`src/rtl/ifu_fetch_queue.sv`:
```
// rtl/ifu_fetch_queue.sv - instruction fetch queue: PC generation, req/gnt bus issue, in-order response buffering, flush on jump
//
// Ports:
//   clk_i, rst_n_i            clock, asynchronous active-low reset
//   jump_flag_i, jump_addr_i  one-cycle flush and redirect target
//   ibus_req_o, ibus_addr_o   fetch request and word-aligned fetch address
//   ibus_gnt_i                request accepted this cycle
//   ibus_rvld_i, ibus_data_i  in-order response valid and instruction word
//   inst_vld_o, inst_rdy_i    head entry handshake toward the decoder
//   inst_data_o, inst_addr_o  head instruction and its PC
module ifu_fetch_queue #(
    parameter int                ADDR_W   = 32,
    parameter int                DATA_W   = 32,
    parameter int                DEPTH    = 4,
    parameter logic [ADDR_W-1:0] RESET_PC = '0
) (
    input  logic              clk_i,
    input  logic              rst_n_i,
    input  logic              jump_flag_i,
    input  logic [ADDR_W-1:0] jump_addr_i,
    output logic              ibus_req_o,
    output logic [ADDR_W-1:0] ibus_addr_o,
    input  logic              ibus_gnt_i,
    input  logic              ibus_rvld_i,
    input  logic [DATA_W-1:0] ibus_data_i,
    output logic              inst_vld_o,
    input  logic              inst_rdy_i,
    output logic [DATA_W-1:0] inst_data_o,
    output logic [ADDR_W-1:0] inst_addr_o
);

    localparam int PTR_W = $clog2(DEPTH);
    localparam int CNT_W = $clog2(DEPTH + 1);

    logic [ADDR_W-1:0] r_pc;
    logic [PTR_W-1:0]  r_wr_ptr;
    logic [PTR_W-1:0]  r_fill_ptr;
    logic [PTR_W-1:0]  r_rd_ptr;
    logic [CNT_W-1:0]  r_res_cnt;    // slots reserved or filled
    logic [CNT_W-1:0]  r_pend_cnt;   // reserved, response not yet arrived
    logic [CNT_W-1:0]  r_discard;    // stale responses still to be dropped
    logic [ADDR_W-1:0] r_slot_addr [DEPTH];
    logic [DATA_W-1:0] r_slot_data [DEPTH];
    logic [DEPTH-1:0]  r_slot_full;

    logic [CNT_W:0]    w_occ;
    logic              w_req;
    logic              w_grant;
    logic              w_drop;
    logic              w_fill;
    logic              w_head_vld;
    logic              w_pop;
    logic              w_old_rsp;
    logic [CNT_W-1:0]  w_jump_discard;
    logic [ADDR_W-1:0] w_jump_pc;

    // Stale responses still occupy bus capacity, so they count against DEPTH.
    assign w_occ      = {1'b0, r_res_cnt} + {1'b0, r_discard};
    assign w_req      = rst_n_i & ~jump_flag_i & (w_occ < (CNT_W + 1)'(DEPTH));
    assign w_grant    = w_req & ibus_gnt_i;
    assign w_drop     = ibus_rvld_i & (r_discard != '0);
    assign w_fill     = ibus_rvld_i & (r_discard == '0) & (r_pend_cnt != '0);
    assign w_head_vld = r_slot_full[r_rd_ptr];
    assign w_pop      = w_head_vld & inst_rdy_i & ~jump_flag_i;

    // On a flush every unfilled reservation becomes a stale response; a response
    // arriving in the flush cycle itself is already accounted for and consumed.
    assign w_old_rsp      = ibus_rvld_i & ((r_discard != '0) | (r_pend_cnt != '0));
    assign w_jump_discard = r_discard + r_pend_cnt - CNT_W'(w_old_rsp);
    assign w_jump_pc      = jump_addr_i & ~ADDR_W'(3);

    assign ibus_req_o  = w_req;
    assign ibus_addr_o = r_pc;
    assign inst_vld_o  = w_head_vld;
    assign inst_data_o = r_slot_data[r_rd_ptr];
    assign inst_addr_o = r_slot_addr[r_rd_ptr];

    always_ff @(posedge clk_i or negedge rst_n_i) begin
        if (!rst_n_i) begin
            r_pc        <= RESET_PC;
            r_wr_ptr    <= '0;
            r_fill_ptr  <= '0;
            r_rd_ptr    <= '0;
            r_res_cnt   <= '0;
            r_pend_cnt  <= '0;
            r_discard   <= '0;
            r_slot_full <= '0;
            for (int i = 0; i < DEPTH; i++) begin
                r_slot_addr[i] <= '0;
                r_slot_data[i] <= '0;
            end
        end else if (jump_flag_i) begin
            r_pc        <= w_jump_pc;
            r_wr_ptr    <= '0;
            r_fill_ptr  <= '0;
            r_rd_ptr    <= '0;
            r_res_cnt   <= '0;
            r_pend_cnt  <= '0;
            r_discard   <= w_jump_discard;
            r_slot_full <= '0;
        end else begin
            if (w_grant) begin
                r_pc                  <= r_pc + ADDR_W'(4);
                r_wr_ptr              <= r_wr_ptr + PTR_W'(1);
                r_slot_addr[r_wr_ptr] <= r_pc;
            end
            if (w_fill) begin
                r_fill_ptr              <= r_fill_ptr + PTR_W'(1);
                r_slot_data[r_fill_ptr] <= ibus_data_i;
                r_slot_full[r_fill_ptr] <= 1'b1;
            end
            if (w_pop) begin
                r_rd_ptr              <= r_rd_ptr + PTR_W'(1);
                r_slot_full[r_rd_ptr] <= 1'b0;
            end
            r_res_cnt  <= r_res_cnt + CNT_W'(w_grant) - CNT_W'(w_pop);
            r_pend_cnt <= r_pend_cnt + CNT_W'(w_grant) - CNT_W'(w_fill);
            r_discard  <= r_discard - CNT_W'(w_drop);
        end
    end

`ifndef SYNTHESIS
    a_no_orphan_rvld: assert property (@(posedge clk_i) disable iff (!rst_n_i)
        !(ibus_rvld_i && r_discard == '0 && r_pend_cnt == '0));
    a_no_overflow: assert property (@(posedge clk_i) disable iff (!rst_n_i)
        (w_occ <= (CNT_W + 1)'(DEPTH)));
`endif

endmodule
```
`config.mk`:
```
export PLATFORM = ihp-sg13g2
export DESIGN_NAME = ifu_fetch_queue
export DESIGN_NICKNAME = d
export VERILOG_FILES = /design/src/rtl/ifu_fetch_queue.sv
export SDC_FILE = /design/constraint.sdc
export NUM_CORES = 1
export LEC_CHECK = 0
export BUFFER_PORTS_ARGS = -buffer_cell sg13g2_buf_2
export CAP_MARGIN = 10
export CORE_ASPECT_RATIO = 1.75
export CORE_MARGIN = 22
export CORE_UTILIZATION = 50
export CTS_BUF_LIST = sg13g2_buf_16
export CTS_CLUSTER_SIZE = 4
export DETAILED_ROUTE_END_ITERATION = 10
export GPL_TIMING_DRIVEN = 1
export PLACE_DENSITY = 0.72
export SYNTH_ARGS = -nofsm -noshare
export SYNTH_HDL_FRONTEND = slang
export SYNTH_SLANG_ARGS = --single-unit
```
`constraint.sdc`:
```
create_clock -name clk_i -period 3.4 [get_ports clk_i]
set_input_delay 0.51 -clock clk_i [delete_from_list [all_inputs] [get_ports clk_i]]
set_output_delay 0.51 -clock clk_i [all_outputs]
set_load 0.05 [all_outputs]
```
After elaboration in Yosys (flattened, before gate mapping)
Cells that the tools add are included.
{"block": "classes", "bitwise": 17, "magnitude_cmp": 10, "n_mux": 33, "reduce_logical": 12, "n_addsub": 12}
{"cell": "128-bit bitwise mux", "n": 2}
{"cell": "32-bit two-way mux", "n": 8}
{"cell": "32-bit binary-select mux with 2-bit select", "n": 2}
{"cell": "32-bit demux with 2-bit select", "n": 2}
{"cell": "32-bit by 3-bit adder with 32-bit output (second input constant)", "n": 1}
{"cell": "4-bit two-way mux", "n": 4}
{"cell": "2-bit two-way mux", "n": 6}
{"cell": "3-bit by 1-bit subtractor with 3-bit output", "n": 4}
{"cell": "1-bit bitwise AND", "n": 9}
{"cell": "3-bit greater-or-equal comparator (second input constant)", "n": 3}
{"cell": "3-bit two-way mux", "n": 3}
{"cell": "2-bit NOT with 3-bit output", "n": 3}
{"cell": "2-bit by 1-bit adder with 2-bit output (second input constant)", "n": 3}
{"cell": "3-bit by 1-bit adder with 3-bit output", "n": 2}
{"cell": "2-bit by 3-bit < comparator with 1-bit output (second input constant)", "n": 2}
{"cell": "3-bit by 1-bit < comparator with 1-bit output (second input constant)", "n": 2}
{"cell": "2-bit nonzero test", "n": 3}
{"cell": "3-bit nonzero test", "n": 2}
{"cell": "3-bit by 3-bit adder with 4-bit output", "n": 1}
{"cell": "4-bit bitwise AND", "n": 1}
{"cell": "1-bit demux with 2-bit select", "n": 2}
{"cell": "2-bit by 1-bit greater-or-equal comparator with 1-bit output (second input constant)", "n": 2}
{"cell": "1-bit logical AND", "n": 4}
{"cell": "4-bit by 3-bit < comparator with 1-bit output (second input constant)", "n": 1}
{"cell": "other kinds (9)", "n": 12}
{"block": "word_totals", "output_inout_bits": 98, "register_bits": 307, "wordCells": 100, "in_bits": 70}

Longest topological paths before layout
Gate-level depths: netlist (run 1).
{"block": "depth", "word_depth": 10, "ltp_mapped": 9, "mapped_depth_nobuf": 5}

Least setup slack after synthesis (run 1)
OpenSTA, ideal clock, no wires.
{"block": "synth_timing", "kind": "in2out", "start": "in jump_flag_i", "end": "out ibus_req_o", "t_required_ns": 2.890, "n_path_buf": 3, "stages": 6, "path_slack_ns": 1.559, "t_arrival_ns": 1.331, "path_cell_list": "buf_8 -> nor2_2 -> nand3_1 -> buf_8 -> buf_1 -> a21oi_1"}
{"block": "synth_between", "elab_chain_len": 3}
{"element": "start: declaration", "line": "19", "text": "input logic jump_flag_i,"}
{"element": "1-bit NOT (no source line)"}
{"element": "1-bit bitwise AND (2 in series)", "line": "59", "text": "assign w_req = rst_n_i & ~jump_flag_i & (w_occ < (CNT_W + 1)'(DEPTH));"}
{"element": "end: declaration", "line": "21", "text": "output logic ibus_req_o,"}
Every way passes these cells.

Worst setup path after layout (run 1)
{"block": "layout_timing", "start": "reg r_rd_ptr[1]", "end": "out inst_addr_o[30]"}
{"block": "layout_between", "elab_chain_len": 4}
{"element": "start: declaration", "line": "38", "text": "logic [PTR_W-1:0] r_rd_ptr;"}
{"element": "start signal: assignment", "line": "113", "text": "r_rd_ptr <= r_rd_ptr + PTR_W'(1);"}
{"element": "2-bit NOT with 3-bit output (not written as such)", "line": "76", "text": "assign inst_addr_o = r_slot_addr[r_rd_ptr];"}
{"element": "32-bit binary-select mux with 2-bit select", "line": "76"}
{"element": "32-bit two-way mux (not written as such) (2 in series)", "line": "76"}
{"element": "end: declaration", "line": "29", "text": "output logic [ADDR_W-1:0] inst_addr_o"}
Every way passes these cells. The select of a mux whose other input is x is not followed.

==> results.sh, run 1 <==
export IMPL_fmaxAchievable_mhz=433
export IMPL_worst_hold_path_num_cells=2
export IMPL_cts_buffer_depth=3
export IMPL_initialDrtViolationCount=437
export IMPL_cap_viol_max_count=0
export IMPL_grt_util_all_layers_pct=8.78
export IMPL_ant_cells=0
export IMPL_pin_count_of_the_biggest_net_entering_global_routing=17
export IMPL_syn_inst=1030
export IMPL_failing_checks="max-fanout violations"
export IMPL_cp_end_kind="output port"
export IMPL_post_cts_setup_buffer_count=0
export IMPL_cts_root_buf="sg13g2_buf_16"
export IMPL_source_to_sink_clock_delay_at_the_later_pin_of_the_worst_skew_pair_ns=0.31
export IMPL_ys_warnings_count=1
export IMPL_die_area_sq_um=75100
export IMPL_hold_path_startpoint="r_slot_full[2]"
export IMPL_hold_buf_cts=0
export IMPL_layout_nets=1393
export IMPL_placementRows=79
export IMPL_synth_area_leader_cell="sg13g2_dfrbpq_1"
export IMPL_portBuffers=161
export IMPL_fin_util_pct=61.2
export IMPL_clock_tree_from_tritoncts="done"
export IMPL_ys_types=40
export IMPL_initial_core_utilization_pct=50.8
export IMPL_final_instance_count_excl_fill=1328
export IMPL_length_of_routed_wiring_on_metal2_um=27400
export IMPL_setup_tns_ns=0
export IMPL_global_route_wire_length_before_repair_um=75600
export IMPL_core_sq_um=51500
export IMPL_timing_max_transition_violations_final=0
export IMPL_power_uw=13200
export IMPL_critical_path_reg2reg_startpoint="r_pend_cnt[1]"
export IMPL_max_fanout_violation_count=1
export IMPL_worst_setup_path_start_kind="flip-flop"
export IMPL_synth_top_cells_by_area="sg13g2_dfrbpq_1 56%, sg13g2_mux2_1 18%, sg13g2_mux4_1 9.0%"
export IMPL_power_static_leakage_uw=1.54
export IMPL_setup_viol=0
export IMPL_fin_skew_ns=0.00565
export IMPL_setup_repair_after_global_routing_missed_its_margin="no"
export IMPL_globalplace_congestion=0.538
export IMPL_tightest_slew_ns=0.462
export IMPL_synth_ff_latch_count=297
export IMPL_pwr_density_cell_nw_per_um2=418
export IMPL_synth_sequential_area_ratio_pct=55.7
export IMPL_dr_total_vias=9157
export IMPL_first_global_vias=10158
export IMPL_cts_sinks=297
export IMPL_cts_resized=0
export IMPL_ratio_of_cells_with_drive_above_1_in_the_final_layout_pct=21.2
export IMPL_drc_errors=0
export IMPL_r2r_worst_path_cells=7
export IMPL_post_route_min_period_ns=2.31
export IMPL_cts_inserted_buffers=92
export IMPL_critPathArrivalTime_ns=1.80
export IMPL_timing_hold_violations_final=0
export IMPL_totalWireLength_um=49400
export IMPL_syn_cell_area_sq_um=26100
export IMPL_most_common_layout_cells="297 x sg13g2_dfrbpq_1, 258 x sg13g2_mux2_1, 166 x sg13g2_buf_2"
export IMPL_grt_antenna_before_repair=0
export IMPL_grt_overflow_total=0
export IMPL_n_tap_cell=0
export IMPL_crit_start="r_rd_ptr[1]"
export IMPL_hpwl_um=36200
export IMPL_vdd_ir_drop_worst_mv=5.63
export IMPL_chipWidth_um=217
export IMPL_metal4WireLength_um=528
export IMPL_cts_reportedPaths_clkPinSlew_ns=0.02
export IMPL_wl_metal3_um=21400
export IMPL_cts_htree_levels=4
export IMPL_antenna_left=0
export IMPL_vias_per_cell=6.90
export IMPL_critical_path_class="flip-flop to output port"
export IMPL_fp_dieH_um=346
export IMPL_layout_commonest_cell="sg13g2_dfrbpq_1"
export IMPL_place_inst=1229
export IMPL_synthDominantCellAreaShare_pct=55.7
export IMPL_fin_crit_sh_pct=67.9
export IMPL_reg2reg_setup_slack_ns=1.41
export IMPL_cp_max_fo=8
export IMPL_synth_area_per_cell_sq_um=25.4
export IMPL_route_detailed_wl_per_inst_um=37.2
export IMPL_floorplan_io_pins=168
export IMPL_area_growth_synth_to_final_pct=20.5
export IMPL_outcome="finished, violations left"
export IMPL_relative_slew_slack_pct=81.6
export IMPL_worst_ep_required_time_ns=2.89
export IMPL_holdCritPathClass="flip-flop to flip-flop"
export IMPL_drt_first_pass_iters=4
==> where the power goes <==
group	internal, uW	switching, uW	total, uW
registers	5500	235	5730
clock network	4120	1440	5560
logic	791	1080	1870
total	10400	2750	13200
==> cell usage after synthesis <==
library cell and number:
sg13g2_or4_1 3, sg13g2_nor2b_1 9, sg13g2_nand2b_1 5, sg13g2_nor4_2 3, sg13g2_nand2_1 40, sg13g2_a221oi_1 1
sg13g2_xor2_1 5, sg13g2_buf_4 15, sg13g2_and2_1 7, sg13g2_tielo 1, sg13g2_nor3_2 3, sg13g2_o21ai_1 35
sg13g2_and3_1 4, sg13g2_mux2_1 258, sg13g2_nor2_1 29, sg13g2_nor2_2 3, sg13g2_and4_1 4, sg13g2_nand3b_1 9
sg13g2_a21oi_2 1, sg13g2_or2_2 2, sg13g2_buf_16 1, sg13g2_dfrbpq_1 297, sg13g2_mux4_1 62, sg13g2_a22oi_1 23
sg13g2_xnor2_1 17, sg13g2_nand3_1 17, sg13g2_a21oi_1 17, sg13g2_buf_8 38, sg13g2_mux2_2 1, sg13g2_nand4_1 4
sg13g2_nand2_2 1, sg13g2_or3_1 1, sg13g2_or2_1 3, sg13g2_and4_2 1, sg13g2_a21o_1 6, sg13g2_inv_1 21
sg13g2_nor4_1 13, sg13g2_nor3_1 10, sg13g2_buf_1 39, sg13g2_buf_2 21
==> layer usage <==
layer	track usage [%]	up-vias	part of all wire, %
Metal5	0	-	0
Metal4	0	0	1.1
Metal3	13.2	100	43
Metal2	23.1	4412	56
Metal1	-	4645	-
==> final timing paths <==
check                                       end
worst max-delay path            inst_addr_o[30]
worst min-delay path             r_slot_full[2]
worst max register to register  r_slot_data[94]
worst min register to register   r_slot_full[2]
max in group asynchronous       r_slot_data[75]
min in group asynchronous       r_slot_addr[40]
==> cells by family (layout without fill, tap and decap cells) <==
kind of cell,after synthesis,in the layout,share of synthesized area (%)
DFF,297,297,55.7
AOI/OAI and AO/OA,83,83,3.16
xor gates and xnor gates,22,22,1.22
muxes,321,321,27.0
and+or+nand+nor,171,171,6.21
buffers and inverters,135,430,6.68
other,1,4,0.0278
==> flip-flops by register name, indices dropped and copies added, names as in the netlist <==
name and count:
r_discard 3, r_fill_ptr 2, r_pend_cnt 3, r_slot_data 128
r_slot_addr 120, r_slot_full 4, r_res_cnt 3, r_wr_ptr 2
r_rd_ptr 2, ibus_addr_o 30
==> critical path: stages, from the launching register on <==
cell	delay, ns
sg13g2_dfrbpq_1	0.22
sg13g2_buf_1	0.29
sg13g2_buf_1	0.45
sg13g2_mux4_1	0.36
sg13g2_buf_2	0.16
==> per-stage QoR <==
step	hold WS [ns]	setup WS (ns)	area, sq um
global placement	0.285	0.957	27100
global route	0.309	0.923	31500
CTS	0.296	1.01	31500
floorplan	0.271	1.56	26200
finish	0.292	1.09	31500
detailed placement	0.289	0.930	27100
==> final cells by class <==
class                      instances  area [sq um]
fill                            2351         20000
sequential                       297         14500
multi-input combinational        597          9830
clock buffer                      97          4400
timing repair buffer             310          2570
inverter                          21           114
tie                                4          29.0
clock inverter                     2          12.7
(Power assumes the default switching activity.)
==> run 2: changes to the inputs <==
==> constraint.sdc (replaced) <==
create_clock -name clk_i -period 2.2 [get_ports clk_i]
set_input_delay 0.33 -clock clk_i [delete_from_list [all_inputs] [get_ports clk_i]]
set_output_delay 0.33 -clock clk_i [all_outputs]
set_load 0.05 [all_outputs]
==> results.sh, run 2 (synthesized netlist as in run 1, its figures left out) <==
export IMPL_cts_sinks=297
export IMPL_max_fanout_violation_count=1
export IMPL_fillers=2282
export IMPL_length_of_routed_wiring_on_metal2_um=27500
export IMPL_chipWidth_um=217
export IMPL_sequential_area_sq_um=14500
export IMPL_pin_count_of_the_biggest_net_entering_global_routing=17
export IMPL_fin_crit_sh_pct=88.0
export IMPL_timing_hold_worst_endpoint="ibus_addr_o[14]"
export IMPL_setup_repair_after_global_routing_missed_its_margin="no"
export IMPL_ant_cells=0
export IMPL_fmaxAchievable_mhz=517
export IMPL_floorplan_io_pins=168
export IMPL_antenna_left=0
export IMPL_reg2reg_setup_slack_ns=0.48
export IMPL_cts_htree_levels=4
export IMPL_worst_setup_path_start_kind="flip-flop"
export IMPL_drt_first_pass_iters=4
export IMPL_grt_overflow_total=0
export IMPL_timing_max_transition_violations_final=0
export IMPL_core_sq_um=51500
export IMPL_most_common_layout_cells="297 x sg13g2_dfrbpq_1, 258 x sg13g2_mux2_1, 179 x sg13g2_buf_2"
export IMPL_global_route_wire_length_before_repair_um=75700
export IMPL_worst_r2r_endpoint="ibus_addr_o[26]"
export IMPL_grt_util_all_layers_pct=8.85
export IMPL_place_ws_ns=0.335
export IMPL_globalplace_congestion=0.539
export IMPL_source_to_sink_clock_delay_at_the_later_pin_of_the_worst_skew_pair_ns=0.33
export IMPL_layout_setup_ws_ns=0.265
export IMPL_r2r_worst_path_cells=6
export IMPL_multi_input_area_sq_um=9830
export IMPL_n_tap_cell=0
export IMPL_die_area_sq_um=75100
export IMPL_cp_buffers_inverters=3
export IMPL_vias_per_cell=6.86
export IMPL_placementRows=79
export IMPL_portBuffers=161
export IMPL_tightest_slew_ns=0.556
export IMPL_fin_util_pct=61.6
export IMPL_timing_hold_violations_final=0
export IMPL_fin_skew_ns=0.0229
export IMPL_worst_path_max_delay_cell="sg13g2_dfrbpq_1"
export IMPL_post_cts_setup_buffer_count=0
export IMPL_worst_hold_path_num_cells=3
export IMPL_layout_nets=1408
export IMPL_route_detailed_wl_per_inst_um=37.0
export IMPL_critPathArrivalTime_ns=1.61
export IMPL_pwr_density_cell_nw_per_um2=642
export IMPL_hold_path_startpoint="jump_addr_i[14]"
export IMPL_wl_metal3_um=21200
export IMPL_holdCritPathClass="input port to flip-flop"
export IMPL_fp_dieH_um=346
export IMPL_vdd_ir_drop_worst_mv=12.5
export IMPL_ratio_of_cells_with_drive_above_1_in_the_final_layout_pct=22.2
export IMPL_power_static_leakage_uw=1.54
export IMPL_hold_buf_cts=0
export IMPL_cts_buffer_depth=3
export IMPL_totalWireLength_um=49700
export IMPL_cp_max_fo=8
export IMPL_hpwl_um=36400
export IMPL_critical_path_reg2reg_startpoint="ibus_addr_o[10]"
export IMPL_cts_resized=0
export IMPL_worst_ep_required_time_ns=1.87
export IMPL_failing_checks="max-fanout violations"
export IMPL_cp_end_kind="output port"
export IMPL_largest_stage_delay_on_the_critical_path_ns=0.34
export IMPL_cts_root_buf="sg13g2_buf_16"
export IMPL_cp_top_family="buffers and inverters"
export IMPL_first_global_vias=9990
export IMPL_relative_slew_slack_pct=77.8
export IMPL_clock_tree_from_tritoncts="done"
export IMPL_area_growth_synth_to_final_pct=21.2
export IMPL_initial_core_utilization_pct=50.8
export IMPL_crit_path_cell_trace="buf_8 > buf_1 > mux4_1 > buf_2"
export IMPL_cts_reportedPaths_clkPinSlew_ns=0.02
export IMPL_cap_viol_max_count=0
export IMPL_initialDrtViolationCount=428
export IMPL_critical_path_class="flip-flop to output port"
export IMPL_post_route_min_period_ns=1.94
export IMPL_metal4WireLength_um=982
export IMPL_drc_errors=0
export IMPL_dr_total_vias=9209
export IMPL_grt_antenna_before_repair=0
export IMPL_outcome="finished, violations left"
export IMPL_largest_register="r_slot_data"
export IMPL_layout_commonest_cell="sg13g2_dfrbpq_1"
export IMPL_setup_viol=0
export IMPL_largest_register_ffs=128
export IMPL_setup_tns_ns=0
export IMPL_cts_inserted_buffers=92
-- run 2: cell count changes in the layout (fill, tap and decap cells not counted), sizes merged --
cell,change
buf,+15
-- run 2: worst max path at each step --
stage	from	to	slack, ns	cells after the start
floorplan	ibus_addr_o[2]	ibus_addr_o[31]	0.71	9
global placement	rst_n_i	r_slot_addr[66]	0.35	7
detailed placement	rst_n_i	r_slot_addr[66]	0.34	7
CTS	r_rd_ptr[1]	inst_addr_o[12]	0.16	4
global route	r_rd_ptr[1]	inst_addr_o[12]	0.10	4
finish	r_rd_ptr[1]	inst_addr_o[12]	0.26	4
-- run 2: through the flow --
step	total power (uW)	instances	hold slack, ns	area, sq um
2_1_floorplan	11000	1033	0.271	26200
3_3_place_gp	11800	1244	0.287	27300
3_5_place_dp	11800	1244	0.302	27300
4_1_cts	20400	1343	0.142	31700
5_1_grt	20900	1343	0.0756	31700
6_report	20300	1343	0.171	31700
-- run 2: cell type report --
| class | instances | area share (%) |
|---|---|---|
| clock inverters | 2 | 0.0401 |
| flip-flops and latches | 297 | 45.9 |
| repair buffers | 325 | 8.64 |
| tie cells | 4 | 0.0916 |
| multi-input cells | 597 | 31.0 |
| clock buffers | 97 | 13.9 |
| inverters | 21 | 0.361 |
-- run 2: power breakdown --
part           internal, uW  switching [uW]
clock network          6370            2210
registers              8500             353
logic                  1220            1670
-- run 2: layer usage --
metal	GRT usage [%]	part of all wire (%)	up-vias
Metal1	-	-	4668
Metal2	23.1	55	4386
Metal3	13.3	43	151
Metal4	0.128	2.0	4
Metal5	0	0.080	-
-- run 2: worst register-to-register path: stages (launching register included) --
cell and delay (ns):
sg13g2_dfrbpq_1 0.26, sg13g2_nand3_1 0.22, sg13g2_or4_1 0.34, sg13g2_nor4_2 0.35, sg13g2_buf_2 0.23, sg13g2_a21oi_1 0.08
sg13g2_nand3b_1 0.10
==> run 3: changes to the inputs <==
--- a/config.mk
+++ b/config.mk
@@ -5,7 +5,6 @@
 export SDC_FILE = /design/constraint.sdc
 export NUM_CORES = 1
 export LEC_CHECK = 0
-export BUFFER_PORTS_ARGS = -buffer_cell sg13g2_buf_2
 export CAP_MARGIN = 10
 export CORE_ASPECT_RATIO = 1.75
 export CORE_MARGIN = 22
@@ -13,8 +12,10 @@
 export CTS_BUF_LIST = sg13g2_buf_16
 export CTS_CLUSTER_SIZE = 4
 export DETAILED_ROUTE_END_ITERATION = 10
+export DONT_BUFFER_PORTS = 1
 export GPL_TIMING_DRIVEN = 1
-export PLACE_DENSITY = 0.72
+export PLACE_DENSITY = 0.68
+export REMOVE_ABC_BUFFERS = 1
 export SYNTH_ARGS = -nofsm -noshare
 export SYNTH_HDL_FRONTEND = slang
 export SYNTH_SLANG_ARGS = --single-unit
==> results.sh, run 3 (synthesized netlist as in run 1, its figures left out) <==
export IMPL_fp_dieH_um=346
export IMPL_failing_checks="max-fanout violations"
export IMPL_setup_viol=0
export IMPL_cts_sinks=297
export IMPL_post_route_min_period_ns=1.85
export IMPL_worst_hold_path_num_cells=1
export IMPL_first_global_vias=8911
export IMPL_floorplan_io_pins=168
export IMPL_source_to_sink_clock_delay_at_the_later_pin_of_the_worst_skew_pair_ns=0.31
export IMPL_global_route_wire_length_before_repair_um=71100
export IMPL_layout_nets=1190
export IMPL_worst_ep_required_time_ns=1.87
export IMPL_place_ws_ns=0.210
export IMPL_chipWidth_um=217
export IMPL_outcome="finished, violations left"
export IMPL_holdCritPathClass="input port to flip-flop"
export IMPL_largest_register_ffs=128
export IMPL_drc_errors=0
export IMPL_hpwl_um=32700
export IMPL_r2r_worst_path_cells=6
export IMPL_area_growth_synth_to_final_pct=14.6
export IMPL_cts_inserted_buffers=92
export IMPL_postLayoutCellArea_sq_um=30000
export IMPL_initial_core_utilization_pct=50.8
export IMPL_hold_path_startpoint="jump_flag_i"
export IMPL_portBuffers=0
export IMPL_vias_per_cell=7.29
export IMPL_fin_skew_ns=0.00659
export IMPL_tightest_slew_ns=0.565
export IMPL_placementRows=79
export IMPL_max_fanout_violation_count=1
export IMPL_relative_slew_slack_pct=77.4
export IMPL_layout_commonest_cell="sg13g2_dfrbpq_1"
export IMPL_timing_hold_violations_final=0
export IMPL_fin_crit_sh_pct=84.1
export IMPL_fillers=2380
export IMPL_route_detailed_wl_per_inst_um=41.6
export IMPL_most_common_layout_cells="297 x sg13g2_dfrbpq_1, 258 x sg13g2_mux2_1, 97 x sg13g2_buf_16"
export IMPL_cp_max_fo=8
export IMPL_globalplace_congestion=0.527
export IMPL_setup_repair_after_global_routing_missed_its_margin="no"
export IMPL_pwr_density_cell_nw_per_um2=663
export IMPL_cap_viol_max_count=0
export IMPL_cts_reportedPaths_clkPinSlew_ns=0.02
export IMPL_ant_cells=0
export IMPL_largest_register="r_slot_data"
export IMPL_dr_total_vias=8198
export IMPL_n_tap_cell=0
export IMPL_sequential_area_sq_um=14500
export IMPL_pin_count_of_the_biggest_net_entering_global_routing=299
export IMPL_initialDrtViolationCount=313
export IMPL_worst_setup_path_start_kind="flip-flop"
export IMPL_cts_root_buf="sg13g2_buf_16"
export IMPL_antenna_left=0
export IMPL_critical_path_class="flip-flop to output port"
export IMPL_cp_end_kind="output port"
export IMPL_multi_input_area_sq_um=9830
export IMPL_reg2reg_setup_slack_ns=0.37
export IMPL_drt_first_pass_iters=4
export IMPL_power_uw=19900
export IMPL_critical_path_reg2reg_startpoint="r_pend_cnt[1]"
export IMPL_clock_tree_from_tritoncts="done"
export IMPL_grt_antenna_before_repair=0
export IMPL_timing_max_transition_violations_final=0
export IMPL_cts_resized=0
export IMPL_vdd_ir_drop_worst_mv=7.14
export IMPL_cts_buffer_depth=3
export IMPL_critPathArrivalTime_ns=1.52
export IMPL_core_sq_um=51500
export IMPL_place_area_sq_um=25500
export IMPL_fmaxAchievable_mhz=540
export IMPL_hold_buf_cts=0
export IMPL_post_cts_setup_buffer_count=0
export IMPL_power_static_leakage_uw=1.62
export IMPL_totalWireLength_um=46800
export IMPL_grt_util_all_layers_pct=8.33
export IMPL_ratio_of_cells_with_drive_above_1_in_the_final_layout_pct=12.8
export IMPL_grt_overflow_total=0
export IMPL_crit_start="r_rd_ptr[1]"
export IMPL_die_area_sq_um=75100
export IMPL_cts_htree_levels=4
export IMPL_layout_setup_ws_ns=0.349
[run 3: cell count changes in the layout (fill, tap and decap cells not counted), sizes merged]
cell  delta
buf    -218
[run 3: routing by layer]
metal	GRT usage [%]	wire length (um)	up-vias
Metal1	-	-	4213
Metal2	21.9	26200	3903
Metal3	12.5	20100	82
Metal4	0	404	0
Metal5	0	0	-
[run 3: final timing paths]
path	endpoint
max in group asynchronous	r_slot_addr[105]
worst max-delay path	inst_data_o[11]
worst min-delay path	r_wr_ptr[1]
worst min register to register	r_slot_full[2]
min in group asynchronous	r_slot_data[100]
worst max register to register	r_slot_data[57]
[run 3: power breakdown]
part	switching, uW	internal [uW]	total [uW]
clock	2230	6370	8610
combinational	1480	920	2400
sequential	362	8500	8860
[run 3: final cells by class]
type	count	share of cell area [%]
flip-flops and latches	297	48.6
clock inverters	2	0.0424
inverters	21	0.382
multi-input cells	597	32.8
clock buffers	97	14.7
repair buffers	107	3.41
tie cells	4	0.0969
[run 3: through the flow]
stage / hold WS [ns] / instances / TNS, ns / util [%]
3_3_place_gp: 0.288 / 1025 / 0 / 49.6
3_5_place_dp: 0.290 / 1025 / 0 / 49.6
6_report: 0.0877 / 1125 / 0 / 58.2
4_1_cts: 0.0786 / 1124 / 0 / 58.2
2_1_floorplan: 0.272 / 919 / -93.56 / -
5_1_grt: 0.0881 / 1125 / 0 / 58.2
[run 3: worst max-delay path: stages, from the launching register on]
cell and delay [ns]:
sg13g2_dfrbpq_1 0.22, sg13g2_buf_2 0.19, sg13g2_buf_1 0.34, sg13g2_mux4_1 0.46
